[config.mk]
export PLATFORM = ihp-sg13g2
export DESIGN_NAME = acc_mode_reg
export DESIGN_NICKNAME = d
export VERILOG_FILES = /design/src/rtl/acc_mode_reg.sv
export SDC_FILE = /design/constraint.sdc
export NUM_CORES = 1
export LEC_CHECK = 0
export ABC_AREA = 0
export BUFFER_PORTS_ARGS = -buffer_cell sg13g2_buf_2
export CORE_AREA = 20 20 101 104
export CTS_CLUSTER_DIAMETER = 150
export DETAILED_ROUTE_END_ITERATION = 8
export DIE_AREA = 0 0 121 124
export GPL_ROUTABILITY_DRIVEN = 0
export GPL_TIMING_DRIVEN = 0
export PLACE_DENSITY = 0.64
export SYNTH_ARGS = -nofsm -noshare
export SYNTH_HDL_FRONTEND = slang
export SYNTH_SLANG_ARGS = --single-unit
[constraint.sdc]
create_clock -name clk -period 3.4 [get_ports clk]
set_clock_uncertainty 0.2 [all_clocks]
set_input_delay 0.34 -clock clk [delete_from_list [all_inputs] [get_ports clk]]
set_output_delay 0.34 -clock clk [all_outputs]
set_load 0.02 [all_outputs]
[src/rtl/acc_mode_reg.sv]
// Accumulator register: load/inc/dec/clear plus multi-cycle shift/rotate with start/busy/done handshake.
// Latency: single-cycle ops update out on the accepting edge (done next cycle); shifts take k=min(amt,WIDTH) cycles.
// Backpressure: start is accepted only while busy=0; a start seen while busy is dropped entirely.
module acc_mode_reg #(
    parameter int               WIDTH     = 8,
    parameter logic [WIDTH-1:0] RESET_VAL = '0,
    localparam int              AW        = $clog2(WIDTH) + 1
) (
    input  logic             clk,
    input  logic             clr,
    input  logic             set,
    input  logic             start,
    input  logic [2:0]       op,
    input  logic [WIDTH-1:0] in,
    input  logic [AW-1:0]    amt,
    output logic [WIDTH-1:0] out,
    output logic             busy,
    output logic             done,
    output logic             zero,
    output logic             carry
);

    typedef enum logic [2:0] {
        OP_NOP  = 3'b000,
        OP_LOAD = 3'b001,
        OP_INC  = 3'b010,
        OP_DEC  = 3'b011,
        OP_SHL  = 3'b100,
        OP_SHR  = 3'b101,
        OP_ROL  = 3'b110,
        OP_CLR  = 3'b111
    } op_e;

    typedef enum logic {
        ST_IDLE  = 1'b0,
        ST_SHIFT = 1'b1
    } state_e;

    localparam logic [AW-1:0]    W_AW  = AW'(WIDTH);
    localparam logic [WIDTH-1:0] ONE_W = WIDTH'(1);

    // Architectural state
    state_e           r_state;
    logic [WIDTH-1:0] r_out;
    logic             r_carry;
    logic             r_done;
    logic [AW-1:0]    r_cnt;
    op_e              r_sop;

    // Next-state values from the combinational process
    state_e           w_state_nxt;
    logic [WIDTH-1:0] w_out_nxt;
    logic             w_carry_nxt;
    logic             w_done_nxt;
    logic [AW-1:0]    w_cnt_nxt;
    op_e              w_sop_nxt;

    // Helpers
    op_e              w_op;
    logic [AW-1:0]    w_k;
    logic [WIDTH:0]   w_inc;
    logic [WIDTH-1:0] w_dec;
    logic [WIDTH-1:0] w_step_out;
    logic             w_step_carry;

    assign w_op  = op_e'(op);
    // Shift counts beyond the register width behave as a full-width shift.
    assign w_k   = (amt > W_AW) ? W_AW : amt;
    assign w_inc = {1'b0, r_out} + {1'b0, ONE_W};
    assign w_dec = r_out - ONE_W;

    // One 1-bit step of the latched shift/rotate, with the bit that leaves the register
    always_comb begin
        w_step_out   = r_out;
        w_step_carry = r_carry;
        case (r_sop)
            OP_SHL: begin
                w_step_out   = {r_out[WIDTH-2:0], 1'b0};
                w_step_carry = r_out[WIDTH-1];
            end
            OP_SHR: begin
                w_step_out   = {1'b0, r_out[WIDTH-1:1]};
                w_step_carry = r_out[0];
            end
            OP_ROL: begin
                w_step_out   = {r_out[WIDTH-2:0], r_out[WIDTH-1]};
                w_step_carry = r_out[WIDTH-1];
            end
            default: begin
                w_step_out   = r_out;
                w_step_carry = r_carry;
            end
        endcase
    end

    // Next-state and datapath decisions: running shift step first, else an accepted start
    always_comb begin
        w_state_nxt = r_state;
        w_out_nxt   = r_out;
        w_carry_nxt = r_carry;
        w_done_nxt  = 1'b0;
        w_cnt_nxt   = r_cnt;
        w_sop_nxt   = r_sop;

        if (r_state == ST_SHIFT) begin
            w_out_nxt   = w_step_out;
            w_carry_nxt = w_step_carry;
            w_cnt_nxt   = r_cnt - AW'(1);
            if (r_cnt == AW'(1)) begin
                w_state_nxt = ST_IDLE;
                w_done_nxt  = 1'b1;
            end
        end else if (start) begin
            w_done_nxt = 1'b1;
            case (w_op)
                OP_NOP: begin
                    w_out_nxt = r_out;
                end
                OP_LOAD: begin
                    w_out_nxt   = in;
                    w_carry_nxt = 1'b0;
                end
                OP_INC: begin
                    w_out_nxt   = w_inc[WIDTH-1:0];
                    w_carry_nxt = w_inc[WIDTH];
                end
                OP_DEC: begin
                    w_out_nxt   = w_dec;
                    w_carry_nxt = (r_out == '0);
                end
                OP_CLR: begin
                    w_out_nxt   = '0;
                    w_carry_nxt = 1'b0;
                end
                default: begin
                    // SHL / SHR / ROL: a zero count completes immediately with no movement.
                    if (w_k == '0) begin
                        w_carry_nxt = 1'b0;
                    end else begin
                        w_done_nxt  = 1'b0;
                        w_state_nxt = ST_SHIFT;
                        w_cnt_nxt   = w_k;
                        w_sop_nxt   = w_op;
                    end
                end
            endcase
        end
    end

    // State register: clr beats set, both abort any shift without a done pulse
    always_ff @(posedge clk) begin
        if (!clr) begin
            r_state <= ST_IDLE;
            r_out   <= RESET_VAL;
            r_carry <= 1'b0;
            r_done  <= 1'b0;
            r_cnt   <= '0;
            r_sop   <= OP_NOP;
        end else if (!set) begin
            r_state <= ST_IDLE;
            r_out   <= '1;
            r_carry <= 1'b0;
            r_done  <= 1'b0;
            r_cnt   <= '0;
            r_sop   <= OP_NOP;
        end else begin
            r_state <= w_state_nxt;
            r_out   <= w_out_nxt;
            r_carry <= w_carry_nxt;
            r_done  <= w_done_nxt;
            r_cnt   <= w_cnt_nxt;
            r_sop   <= w_sop_nxt;
        end
    end

    assign out   = r_out;
    assign busy  = (r_state == ST_SHIFT);
    assign done  = r_done;
    assign carry = r_carry;
    assign zero  = (r_out == '0);

endmodule

==> results of run 1 <==
-- placed cells by master, fill, tap and decap left out, types with 3 or more instances in the layout --
master and count:
sg13g2_or2_1 4, sg13g2_nor3_1 12, sg13g2_nand3b_1 4, sg13g2_dfrbpq_1 18, sg13g2_nand2_1 24, sg13g2_mux2_1 3
sg13g2_inv_1 13, sg13g2_tiehi 18, sg13g2_a22oi_1 6, sg13g2_xnor2_1 4, sg13g2_a21o_1 3, sg13g2_nor4_1 10
sg13g2_and2_1 3, sg13g2_nor2b_1 10, sg13g2_o21ai_1 15, sg13g2_or4_1 4, sg13g2_or3_1 3, sg13g2_nand4_1 4
sg13g2_a221oi_1 6, sg13g2_buf_8 3, sg13g2_nor2_1 13, sg13g2_nand3_1 8, sg13g2_buf_2 32, sg13g2_a21oi_1 19
sg13g2_buf_4 5, sg13g2_nand2b_1 9, sg13g2_buf_1 14
-- per-layer routing --
metal	vias to the layer above	GRT usage
Metal1	880	-
Metal2	749	0.154
Metal3	53	0.0976
Metal4	0	0.00154
Metal5	-	0
-- stage by stage --
step           hold slack, ns  instances  utilization  area, um2
6_report                0.118        276        0.531       3400
5_1_grt                 0.154        276        0.531       3400
4_1_cts                 0.121        276        0.531       3400
3_5_place_dp            0.109        269        0.518       3320
3_3_place_gp           0.0936        258        0.506       3240
2_1_floorplan          0.0769        228            -       2970
-- path summary, 6_finish.rpt --
path,startpoint,end,slack (ns),cells past startpoint
max,out[1],carry,1.62,9
min,r_cnt[2],r_cnt[2],0.12,2
min reg2reg,r_cnt[2],r_cnt[2],0.12,2
max reg2reg,out[1],carry,1.62,9
-- cells by family after synthesis --
kind of cell           after synthesis  share of synthesized area
AO/OA/AOI/OAI                       49                      0.175
buffers and inverters               21                     0.0919
XOR/XNOR                             4                     0.0204
flip-flops                          18                      0.310
AND/OR/NAND/NOR                    115                      0.380
other                                1                    0.00255
multiplexers                         3                     0.0191
-- registers in the layout, summed over array words and instances, names as in the netlist --
register / flops
busy: 1
carry: 1
done: 1
out: 8
r_cnt: 4
r_sop: 3
-- report_power, final --
part,total [mW],switching (mW),internal [mW]
Combinational,0.124,0.0683,0.0561
Sequential,0.309,0.00844,0.301
Clock,0.112,0.0561,0.0559
Total,0.546,0.133,0.413
-- area by class of cell --
type | count | area (um2)
timing repair buffer | 41 | 352
buffer | 10 | 201
sequential | 18 | 882
inverter | 11 | 59.9
tie | 18 | 131
fill | 408 | 3000
clock inverter | 2 | 10.9
clock buffer | 5 | 72.6
multi-input combinational | 171 | 1690
-- critical path: cells and delay by family (launching register included) --
kind                   cells  cell delay (ns)
AO/OA/AOI/OAI              2             0.24
AND/OR/NAND/NOR            4             0.63
buffers and inverters      3             0.36
flip-flops                 1             0.23
==> flow_results.xml, run 1 <==
<?xml version="1.0" encoding="UTF-8"?>
<metrics>
  <group name="route">
    <metric name="wl_metal4" unit="um">245</metric>
    <metric name="first_drt_iteration_drcs" unit="">94</metric>
    <metric name="detail_route.wl_per_cell" unit="um">23.5</metric>
    <metric name="detailroute.wirelength.metal3" unit="um">2890</metric>
    <metric name="routed_via_density" unit="">6.09</metric>
    <metric name="wl_metal2" unit="um">3360</metric>
    <metric name="topRoutingLayerUsed" unit="">Metal4</metric>
    <metric name="length_of_the_first_detailed_routing_pass_in_iterations" unit="">4</metric>
    <metric name="drcViolationCount" unit="">0</metric>
    <metric name="postRouteWirelength" unit="um">6490</metric>
    <metric name="route.vias.total" unit="">1682</metric>
    <metric name="final_antenna_net_count" unit="">0</metric>
  </group>
  <group name="synthesis">
    <metric name="netlist_area" unit="um2">2840</metric>
    <metric name="synth_area_per_cell" unit="um2">13.5</metric>
    <metric name="synth_cell_type_count" unit="">32</metric>
    <metric name="synthesis.instances" unit="">211</metric>
    <metric name="netlist.area_leader.share" unit="">0.310</metric>
    <metric name="yosysTopAreaCell" unit="">sg13g2_dfrbpq_1</metric>
    <metric name="sequential_share_of_the_synthesized_area" unit="">0.310</metric>
    <metric name="yosys_warnings" unit="">1</metric>
    <metric name="synth_commonest_cells" unit="">24 x sg13g2_nand2_1, 19 x sg13g2_a21oi_1, 18 x sg13g2_dfrbpq_1, 15 x sg13g2_o21ai_1, 13 x sg13g2_nor2_1</metric>
    <metric name="synth.ff_latch_count" unit="">18</metric>
    <metric name="synth.most_common_cell" unit="">sg13g2_nand2_1</metric>
    <metric name="synth.area.top_cells" unit="">sg13g2_dfrbpq_1 31%, sg13g2_nand2_1 6.1%, sg13g2_a21oi_1 6.1%</metric>
    <metric name="ys.flop_type" unit="">sg13g2_dfrbpq_1</metric>
  </group>
  <group name="global_routing">
    <metric name="antenna_violations_before_repair" unit="">0</metric>
    <metric name="largest_net_degree_at_the_start_of_global_routing" unit="">9</metric>
    <metric name="grt_pass1_vias" unit="">1707</metric>
    <metric name="grt_pass1_wl" unit="um">10500</metric>
    <metric name="global_route.usage.total" unit="">0.0618</metric>
    <metric name="grt_overflow_total" unit="">0</metric>
  </group>
  <group name="clocking">
    <metric name="postCtsSetupBuffers" unit="">0</metric>
    <metric name="cts_htree_levels" unit="">2</metric>
    <metric name="tritoncts.num_buffers" unit="">5</metric>
    <metric name="clkLatencyLatePin" unit="ns">0.19</metric>
    <metric name="cts_buffer_depth" unit="">2</metric>
    <metric name="tritoncts" unit="">built</metric>
    <metric name="clkSinkCount" unit="">18</metric>
    <metric name="ctsRootBufferMaster" unit="">sg13g2_buf_4</metric>
    <metric name="clkSlewWorstSetupHoldPaths" unit="ns">0.04</metric>
    <metric name="cts_resized" unit="">0</metric>
    <metric name="cts-hold-fix-buffers" unit="">0</metric>
  </group>
  <group name="floorplanning">
    <metric name="die-area" unit="um2">15000</metric>
    <metric name="floorplan.rows" unit="">21</metric>
    <metric name="dieWidth" unit="um">121</metric>
    <metric name="io_pins" unit="">31</metric>
    <metric name="core_region_area" unit="um2">6400</metric>
    <metric name="fp.dieH" unit="um">124</metric>
    <metric name="floorplan.tapcells" unit="">0</metric>
    <metric name="start_util" unit="">0.444</metric>
  </group>
  <group name="min_path">
    <metric name="hold_path_class" unit="">register to register</metric>
  </group>
  <group name="run">
    <metric name="max-cap-violations" unit="">0</metric>
  </group>
  <group name="sta">
    <metric name="slew_headroom" unit="">0.876</metric>
    <metric name="slew_viol_final" unit="">0</metric>
    <metric name="timing.final.hold_violations" unit="">0</metric>
    <metric name="setup_total_negative_slack" unit="ns">0</metric>
    <metric name="max_slew.worst_pin.slew" unit="ns">0.312</metric>
    <metric name="finalSetupViolCount" unit="">0</metric>
    <metric name="final.setup.worst_slack" unit="ns">1.62</metric>
    <metric name="final.min_clock_period" unit="ns">1.78</metric>
    <metric name="unrepaired_setup_endpoints_after_global_routing" unit="">false</metric>
    <metric name="timing.final.crit_share" unit="">0.523</metric>
    <metric name="fanout_violations" unit="">0</metric>
    <metric name="timing.fmax" unit="MHz">562</metric>
  </group>
  <group name="power">
    <metric name="power.density_cell_area" unit="nW/um2">160</metric>
    <metric name="total_leakage_power" unit="nW">197</metric>
    <metric name="worst_ir_drop_vdd" unit="uV">1240</metric>
    <metric name="report.power.total" unit="mW">0.546</metric>
  </group>
  <group name="status">
    <metric name="outcome" unit="">finished, final reports clean</metric>
  </group>
  <group name="critical_path">
    <metric name="startpoint_type" unit="">register</metric>
    <metric name="worst-setup-path-type" unit="">register to register</metric>
    <metric name="path_cells" unit="">buf_16 &gt; buf_1 &gt; and3_1 &gt; buf_8 &gt; nand3_1 &gt; or4_1 &gt; a221oi_1 &gt; a21o_1 &gt; and2_1</metric>
    <metric name="required" unit="ns">3.27</metric>
    <metric name="critPathMaxStageDelay" unit="ns">0.23</metric>
    <metric name="arrival" unit="ns">1.65</metric>
    <metric name="critical_path.endpoint_type" unit="">register</metric>
    <metric name="worst_path_max_delay_cell" unit="">sg13g2_dfrbpq_1</metric>
    <metric name="timing.critical_path.fanout_max" unit="">8</metric>
  </group>
  <group name="placement">
    <metric name="pre_cts_ws" unit="ns">1.65</metric>
    <metric name="detailed_place_hpwl" unit="um">5100</metric>
    <metric name="placement.io_buffers" unit="">30</metric>
  </group>
  <group name="layout">
    <metric name="number_of_antenna_diodes" unit="">0</metric>
    <metric name="layout-drive-gt1-share" unit="">0.170</metric>
    <metric name="finish.net_count" unit="">295</metric>
    <metric name="synthToLayoutAreaGrowth" unit="%">19.7</metric>
  </group>
</metrics>
Power figures use the tool's default switching activity.
==> run 2, diff against run 1 <==
==> config.mk (replaced) <==
export PLATFORM = ihp-sg13g2
export DESIGN_NAME = acc_mode_reg
export DESIGN_NICKNAME = d
export VERILOG_FILES = /design/src/rtl/acc_mode_reg.sv
export SDC_FILE = /design/constraint.sdc
export NUM_CORES = 1
export LEC_CHECK = 0
export ABC_AREA = 1
export BUFFER_PORTS_ARGS = -buffer_cell sg13g2_buf_2
export CORE_AREA = 20 20 98 101
export CTS_CLUSTER_DIAMETER = 150
export DETAILED_ROUTE_END_ITERATION = 8
export DIE_AREA = 0 0 118 121
export GPL_ROUTABILITY_DRIVEN = 0
export GPL_TIMING_DRIVEN = 0
export PLACE_DENSITY = 0.65
export SYNTH_ARGS = -nofsm -noshare
export SYNTH_HDL_FRONTEND = slang
export SYNTH_SLANG_ARGS = --single-unit
==> constraint.sdc (replaced) <==
create_clock -name clk -period 1.7 [get_ports clk]
set_clock_uncertainty 0.2 [all_clocks]
set_input_delay 0.17 -clock clk [delete_from_list [all_inputs] [get_ports clk]]
set_output_delay 0.17 -clock clk [all_outputs]
set_load 0.02 [all_outputs]
==> run 2 against run 1 <==
Net effect: first-iteration DRC count is 46% lower; wire length is 9.6% lower; setup slack worse by 1.5 ns; critical path depth decreased by 3; non-clock buffer count is 9 lower; largest power group unchanged.
==> flow_results.xml, run 2 <==
<?xml version="1.0" encoding="UTF-8"?>
<metrics>
  <group name="route">
    <metric name="final_antenna_net_count" unit="">0</metric>
    <metric name="detailroute.wirelength.metal3" unit="um">2770</metric>
    <metric name="first_drt_iteration_drcs" unit="">51</metric>
    <metric name="route.vias.total" unit="">1542</metric>
    <metric name="wl_metal4" unit="um">131</metric>
    <metric name="topRoutingLayerUsed" unit="">Metal4</metric>
    <metric name="postRouteWirelength" unit="um">5870</metric>
    <metric name="wl_metal2" unit="um">2970</metric>
    <metric name="detail_route.wl_per_cell" unit="um">20.2</metric>
    <metric name="drcViolationCount" unit="">0</metric>
    <metric name="length_of_the_first_detailed_routing_pass_in_iterations" unit="">4</metric>
    <metric name="routed_via_density" unit="">5.32</metric>
  </group>
  <group name="clocking">
    <metric name="postCtsSetupBuffers" unit="">0</metric>
    <metric name="tritoncts" unit="">built</metric>
    <metric name="cts_htree_levels" unit="">2</metric>
    <metric name="cts_buffer_depth" unit="">2</metric>
    <metric name="clkLatencyLatePin" unit="ns">0.19</metric>
    <metric name="tritoncts.num_buffers" unit="">5</metric>
    <metric name="clkSlewWorstSetupHoldPaths" unit="ns">0.05</metric>
    <metric name="ctsRootBufferMaster" unit="">sg13g2_buf_4</metric>
    <metric name="clkSinkCount" unit="">18</metric>
  </group>
  <group name="placement">
    <metric name="placement.cell_area" unit="um2">3080</metric>
    <metric name="placement.io_buffers" unit="">30</metric>
    <metric name="detailed_place_hpwl" unit="um">4630</metric>
    <metric name="dpl.cell_count" unit="">280</metric>
  </group>
  <group name="critical_path">
    <metric name="critPathMaxStageDelay" unit="ns">0.24</metric>
    <metric name="worst-setup-path-type" unit="">register to output port</metric>
    <metric name="startpoint_type" unit="">register</metric>
    <metric name="required" unit="ns">1.33</metric>
    <metric name="cp.buffers_inverters" unit="">1</metric>
    <metric name="critical_path.endpoint_type" unit="">output port</metric>
    <metric name="worst_path_max_delay_cell" unit="">sg13g2_dfrbpq_1</metric>
    <metric name="path_cells" unit="">nor2_2 &gt; nand3_1 &gt; nor3_2 &gt; nand2_2 &gt; nor2_1 &gt; buf_2</metric>
    <metric name="arrival" unit="ns">1.20</metric>
    <metric name="crit_family" unit="">simple AND/OR/NAND/NOR gates</metric>
    <metric name="timing.critical_path.fanout_max" unit="">7</metric>
  </group>
  <group name="layout">
    <metric name="number_of_antenna_diodes" unit="">0</metric>
    <metric name="top_library_cells_by_usage_in_the_layout_fill_and_taps_aside" unit="">35 x sg13g2_a21oi_1, 33 x sg13g2_buf_2, 32 x sg13g2_inv_1, 31 x sg13g2_nor2_1, 31 x sg13g2_nand2_1</metric>
    <metric name="post-route-util" unit="">0.546</metric>
    <metric name="finish.net_count" unit="">309</metric>
    <metric name="synthToLayoutAreaGrowth" unit="%">21.5</metric>
    <metric name="layout-drive-gt1-share" unit="">0.197</metric>
    <metric name="final_area" unit="um2">3210</metric>
    <metric name="finalNonFillerCells" unit="">290</metric>
    <metric name="mostFrequentLayoutCell" unit="">sg13g2_a21oi_1</metric>
    <metric name="largest_register_ff_count" unit="">8</metric>
    <metric name="fillerInstances" unit="">399</metric>
  </group>
  <group name="sta">
    <metric name="setup_total_negative_slack" unit="ns">0</metric>
    <metric name="timing.fmax" unit="MHz">637</metric>
    <metric name="whs" unit="ns">0.00573</metric>
    <metric name="unrepaired_setup_endpoints_after_global_routing" unit="">false</metric>
    <metric name="finalSetupViolCount" unit="">0</metric>
    <metric name="slew_headroom" unit="">0.879</metric>
    <metric name="max_slew.worst_pin.slew" unit="ns">0.302</metric>
    <metric name="fanout_violations" unit="">0</metric>
    <metric name="final.min_clock_period" unit="ns">1.57</metric>
    <metric name="timing.final.crit_share" unit="">0.923</metric>
    <metric name="slew_viol_final" unit="">0</metric>
    <metric name="timing.final.hold_violations" unit="">0</metric>
  </group>
  <group name="min_path">
    <metric name="hold_path_class" unit="">input pin to register</metric>
  </group>
  <group name="power">
    <metric name="worst_ir_drop_vdd" unit="uV">3520</metric>
    <metric name="total_leakage_power" unit="nW">170</metric>
    <metric name="power.density_cell_area" unit="nW/um2">319</metric>
  </group>
  <group name="synthesis">
    <metric name="post_synth_xor_area_fraction" unit="">0.00549</metric>
    <metric name="synth.most_common_cell" unit="">sg13g2_a21oi_1</metric>
    <metric name="sequential_share_of_the_synthesized_area" unit="">0.334</metric>
    <metric name="synth_cell_type_count" unit="">24</metric>
    <metric name="synth.mux.area_fraction" unit="">0</metric>
    <metric name="synth_area_per_cell" unit="um2">11.6</metric>
    <metric name="synthSimpleGateAreaFrac" unit="">0.352</metric>
    <metric name="ys.flop_type" unit="">sg13g2_dfrbpq_1</metric>
    <metric name="yosysTopAreaCell" unit="">sg13g2_dfrbpq_1</metric>
    <metric name="netlist_area" unit="um2">2640</metric>
    <metric name="synth.area.top_cells" unit="">sg13g2_dfrbpq_1 33%, sg13g2_a21oi_1 12%, sg13g2_nand3_1 8.6%</metric>
    <metric name="synth_compound_gate_area_share" unit="">0.216</metric>
    <metric name="synth_commonest_cells" unit="">35 x sg13g2_a21oi_1, 31 x sg13g2_nand2_1, 31 x sg13g2_nor2_1, 30 x sg13g2_inv_1, 25 x sg13g2_nand3_1</metric>
    <metric name="synth.ff_latch_count" unit="">18</metric>
    <metric name="synth_comb_area_leader" unit="">simple AND/OR/NAND/NOR gates</metric>
    <metric name="netlist.area_leader.share" unit="">0.334</metric>
    <metric name="synthesis.instances" unit="">228</metric>
    <metric name="yosys_warnings" unit="">1</metric>
  </group>
  <group name="global_routing">
    <metric name="global_route.usage.total" unit="">0.0583</metric>
    <metric name="grt_overflow_total" unit="">0</metric>
    <metric name="grt_pass1_wl" unit="um">9200</metric>
    <metric name="antenna_violations_before_repair" unit="">0</metric>
    <metric name="grt_pass1_vias" unit="">1605</metric>
    <metric name="largest_net_degree_at_the_start_of_global_routing" unit="">9</metric>
  </group>
  <group name="run">
    <metric name="max-cap-violations" unit="">0</metric>
  </group>
  <group name="floorplanning">
    <metric name="io_pins" unit="">31</metric>
    <metric name="floorplan.tapcells" unit="">0</metric>
    <metric name="floorplan.rows" unit="">20</metric>
    <metric name="dieWidth" unit="um">118</metric>
    <metric name="die-area" unit="um2">14300</metric>
    <metric name="fp.dieH" unit="um">121</metric>
    <metric name="start_util" unit="">0.450</metric>
    <metric name="core_region_area" unit="um2">5880</metric>
  </group>
  <group name="status">
    <metric name="outcome" unit="">finished, final reports clean</metric>
  </group>
</metrics>
-- run 2: layout make-up --
cell class | count | area [um2] | share of cell area
buffer | 4 | 45.4 | 0.0141
sequential | 18 | 882 | 0.275
timing repair buffer | 38 | 361 | 0.112
clock buffer | 5 | 72.6 | 0.0226
clock inverter | 2 | 10.9 | 0.00339
inverter | 34 | 192 | 0.0599
tie | 18 | 131 | 0.0407
multi-input combinational | 171 | 1520 | 0.472
-- run 2: kinds of logic after synthesis --
family / Yosys count
other: 1
AO/OA/AOI/OAI: 61
XOR/XNOR: 1
buffers and inverters: 38
AND/OR/NAND/NOR: 109
flip-flops: 18
-- run 2: layer usage --
| metal | track usage | vias to the layer above |
|---|---|---|
| Metal2 | 0.136 | 647 |
| Metal4 | 0 | 0 |
| Metal1 | - | 875 |
| Metal3 | 0.102 | 20 |
| Metal5 | 0 | - |
-- run 2: worst min-delay path, delay by kind of cell --
family,cells,cell delay (ns)
buffers and inverters,1,0.07
AND/OR/NAND/NOR,2,0.11
-- run 2: path summary, 6_finish.rpt --
path            start  endpoint  slack (ns)  cells after the start
min reg2reg  r_sop[1]  r_sop[1]        0.13                      2
min               set      done       0.006                      3
max            out[1]      zero        0.13                      6
max reg2reg      busy    out[5]        0.21                     12
-- run 2: power by group --
group | total (mW) | switching [mW] | internal (mW)
clock network | 0.218 | 0.106 | 0.112
logic | 0.188 | 0.118 | 0.0695
registers | 0.618 | 0.0181 | 0.600
-- run 2: what timing repair did --
| action | in CTS | in global routing |
|---|---|---|
| hold buffers | 3 | 0 |
| resized for setup | 0 | 2 |
| hold endpoints to repair | 4 | 0 |
| setup endpoints to repair | 0 | 6 |
-- run 2: stage by stage --
| step | setup slack (ns) | total power [mW] |
|---|---|---|
| after floorplan | 0.388 | 0.740 |
| after global routing | 0.0168 | 1.07 |
| after CTS | 0.0755 | 1.03 |
| final | 0.131 | 1.02 |
| after global placement | 0.311 | 0.802 |
| after detailed placement | 0.0874 | 0.808 |
==> run 3, diff against run 2 <==
--- a/config.mk
+++ b/config.mk
@@ -14,6 +14,7 @@
 export GPL_ROUTABILITY_DRIVEN = 0
 export GPL_TIMING_DRIVEN = 0
 export PLACE_DENSITY = 0.65
+export RECOVER_POWER = 25
 export SYNTH_ARGS = -nofsm -noshare
 export SYNTH_HDL_FRONTEND = slang
 export SYNTH_SLANG_ARGS = --single-unit
==> run 3 against run 2 <==
Net effect: largest power group unchanged; critical endpoint unchanged; largest cell class unchanged; combinational power about the same; design area down 0.40%; fmax barely moved; core utilization shrank 0.22 points; highest routed layer unchanged.
==> flow_results.xml, run 3 (synthesized netlist as in run 2, its figures left out) <==
<?xml version="1.0" encoding="UTF-8"?>
<metrics>
  <group name="status">
    <metric name="outcome" unit="">finished, final reports clean</metric>
  </group>
  <group name="layout">
    <metric name="number_of_antenna_diodes" unit="">0</metric>
    <metric name="mostFrequentLayoutCell" unit="">sg13g2_a21oi_1</metric>
    <metric name="finish.net_count" unit="">309</metric>
    <metric name="layout-drive-gt1-share" unit="">0.172</metric>
    <metric name="largest_register_ff_count" unit="">8</metric>
    <metric name="post-route-util" unit="">0.544</metric>
    <metric name="top_library_cells_by_usage_in_the_layout_fill_and_taps_aside" unit="">35 x sg13g2_a21oi_1, 32 x sg13g2_inv_1, 31 x sg13g2_nor2_1, 31 x sg13g2_nand2_1, 26 x sg13g2_buf_2</metric>
    <metric name="synthToLayoutAreaGrowth" unit="%">21.0</metric>
  </group>
  <group name="global_routing">
    <metric name="grt_pass1_wl" unit="um">9200</metric>
    <metric name="grt_overflow_total" unit="">0</metric>
    <metric name="global_route.usage.total" unit="">0.0583</metric>
    <metric name="grt_pass1_vias" unit="">1605</metric>
    <metric name="largest_net_degree_at_the_start_of_global_routing" unit="">9</metric>
    <metric name="antenna_violations_before_repair" unit="">0</metric>
  </group>
  <group name="critical_path">
    <metric name="startpoint_type" unit="">register</metric>
    <metric name="arrival" unit="ns">1.20</metric>
    <metric name="required" unit="ns">1.33</metric>
    <metric name="timing.critical_path.fanout_max" unit="">7</metric>
    <metric name="worst-setup-path-type" unit="">register to output port</metric>
    <metric name="critical_path.endpoint_type" unit="">output port</metric>
  </group>
  <group name="min_path">
    <metric name="hold_path_class" unit="">input pin to register</metric>
  </group>
  <group name="floorplanning">
    <metric name="dieWidth" unit="um">118</metric>
    <metric name="floorplan.tapcells" unit="">0</metric>
    <metric name="core_region_area" unit="um2">5880</metric>
    <metric name="start_util" unit="">0.450</metric>
    <metric name="floorplan.rows" unit="">20</metric>
    <metric name="io_pins" unit="">31</metric>
    <metric name="fp.dieH" unit="um">121</metric>
    <metric name="die-area" unit="um2">14300</metric>
  </group>
  <group name="route">
    <metric name="route.vias.total" unit="">1541</metric>
    <metric name="final_antenna_net_count" unit="">0</metric>
    <metric name="detail_route.wl_per_cell" unit="um">20.2</metric>
    <metric name="wl_metal4" unit="um">123</metric>
    <metric name="length_of_the_first_detailed_routing_pass_in_iterations" unit="">4</metric>
    <metric name="first_drt_iteration_drcs" unit="">52</metric>
    <metric name="detailroute.wirelength.metal3" unit="um">2770</metric>
    <metric name="routed_via_density" unit="">5.31</metric>
    <metric name="wl_metal2" unit="um">2960</metric>
    <metric name="postRouteWirelength" unit="um">5850</metric>
    <metric name="drcViolationCount" unit="">0</metric>
  </group>
  <group name="sta">
    <metric name="timing.final.hold_violations" unit="">0</metric>
    <metric name="setup_total_negative_slack" unit="ns">0</metric>
    <metric name="slew_headroom" unit="">0.878</metric>
    <metric name="timing.fmax" unit="MHz">637</metric>
    <metric name="fanout_violations" unit="">0</metric>
    <metric name="finalSetupViolCount" unit="">0</metric>
    <metric name="max_slew.worst_pin.slew" unit="ns">0.305</metric>
    <metric name="unrepaired_setup_endpoints_after_global_routing" unit="">false</metric>
    <metric name="slew_viol_final" unit="">0</metric>
    <metric name="final.setup.worst_slack" unit="ns">0.129</metric>
    <metric name="final.min_clock_period" unit="ns">1.57</metric>
    <metric name="timing.final.crit_share" unit="">0.924</metric>
  </group>
  <group name="power">
    <metric name="power.density_cell_area" unit="nW/um2">320</metric>
    <metric name="worst_ir_drop_vdd" unit="uV">3530</metric>
    <metric name="total_leakage_power" unit="nW">169</metric>
  </group>
  <group name="placement">
    <metric name="detailed_place_hpwl" unit="um">4630</metric>
    <metric name="placement.io_buffers" unit="">30</metric>
    <metric name="pre_cts_ws" unit="ns">0.0874</metric>
  </group>
  <group name="clocking">
    <metric name="clkSinkCount" unit="">18</metric>
    <metric name="tritoncts" unit="">built</metric>
    <metric name="tritoncts.num_buffers" unit="">5</metric>
    <metric name="cts_htree_levels" unit="">2</metric>
    <metric name="ctsRootBufferMaster" unit="">sg13g2_buf_4</metric>
    <metric name="cts_buffer_depth" unit="">2</metric>
    <metric name="clkSlewWorstSetupHoldPaths" unit="ns">0.05</metric>
    <metric name="clkLatencyLatePin" unit="ns">0.19</metric>
  </group>
  <group name="run">
    <metric name="max-cap-violations" unit="">0</metric>
  </group>
</metrics>
run 3: timing repair:
item	CTS	global route
hold buffers	3	0
gates resized for setup	0	2
setup endpoints to repair	0	6
setup buffers	0	0
hold endpoints to repair	4	0
run 3: stage by stage:
| step | power (mW) | hold slack [ns] | std cells | instance area (um2) |
|---|---|---|---|---|
| floorplan | 0.740 | 0.0574 | 245 | 2770 |
| global placement | 0.802 | 0.118 | 275 | 3040 |
| detailed placement | 0.808 | 0.122 | 280 | 3080 |
| CTS | 1.03 | 0.00666 | 290 | 3210 |
| global route | 1.07 | 0.00898 | 290 | 3200 |
| finish | 1.02 | 0.00434 | 290 | 3200 |
run 3: path summary, 6_finish.rpt:
check / endpoint / slack, ns / cells after the start / from
min: done / 0.004 / 3 / set
max reg2reg: out[0] / 0.22 / 11 / busy
max: zero / 0.13 / 6 / out[1]
min reg2reg: r_sop[1] / 0.13 / 2 / r_sop[1]
run 3: worst max-delay path, stage by stage (launching register included):
cell             delay (ns)
sg13g2_dfrbpq_1        0.24
sg13g2_nor2_2          0.11
sg13g2_nand3_1         0.18
sg13g2_nor3_2          0.18
sg13g2_nand2_2         0.11
sg13g2_nor2_1          0.07
sg13g2_buf_2           0.11
run 3: area by class of cell:
class | count | area (um2)
Fill cell | 401 | 2680
Multi-Input combinational cell | 171 | 1520
Sequential cell | 18 | 882
Timing Repair Buffer | 38 | 348
Inverter | 34 | 192
Tie cell | 18 | 131
Clock buffer | 5 | 72.6
Buffer | 4 | 45.4
Clock inverter | 2 | 10.9
run 3: report_power, final:
part | internal (mW) | switching (mW)
Combinational | 0.0674 | 0.118
Clock | 0.112 | 0.107
Sequential | 0.600 | 0.0179
Total | 0.779 | 0.243
run 3: per-layer routing:
layer,up-vias,global-route usage,share of wire
Metal1,875,-,-
Metal2,648,0.136,0.51
Metal4,0,0,0.021
Metal5,-,0,0
Metal3,18,0.102,0.47
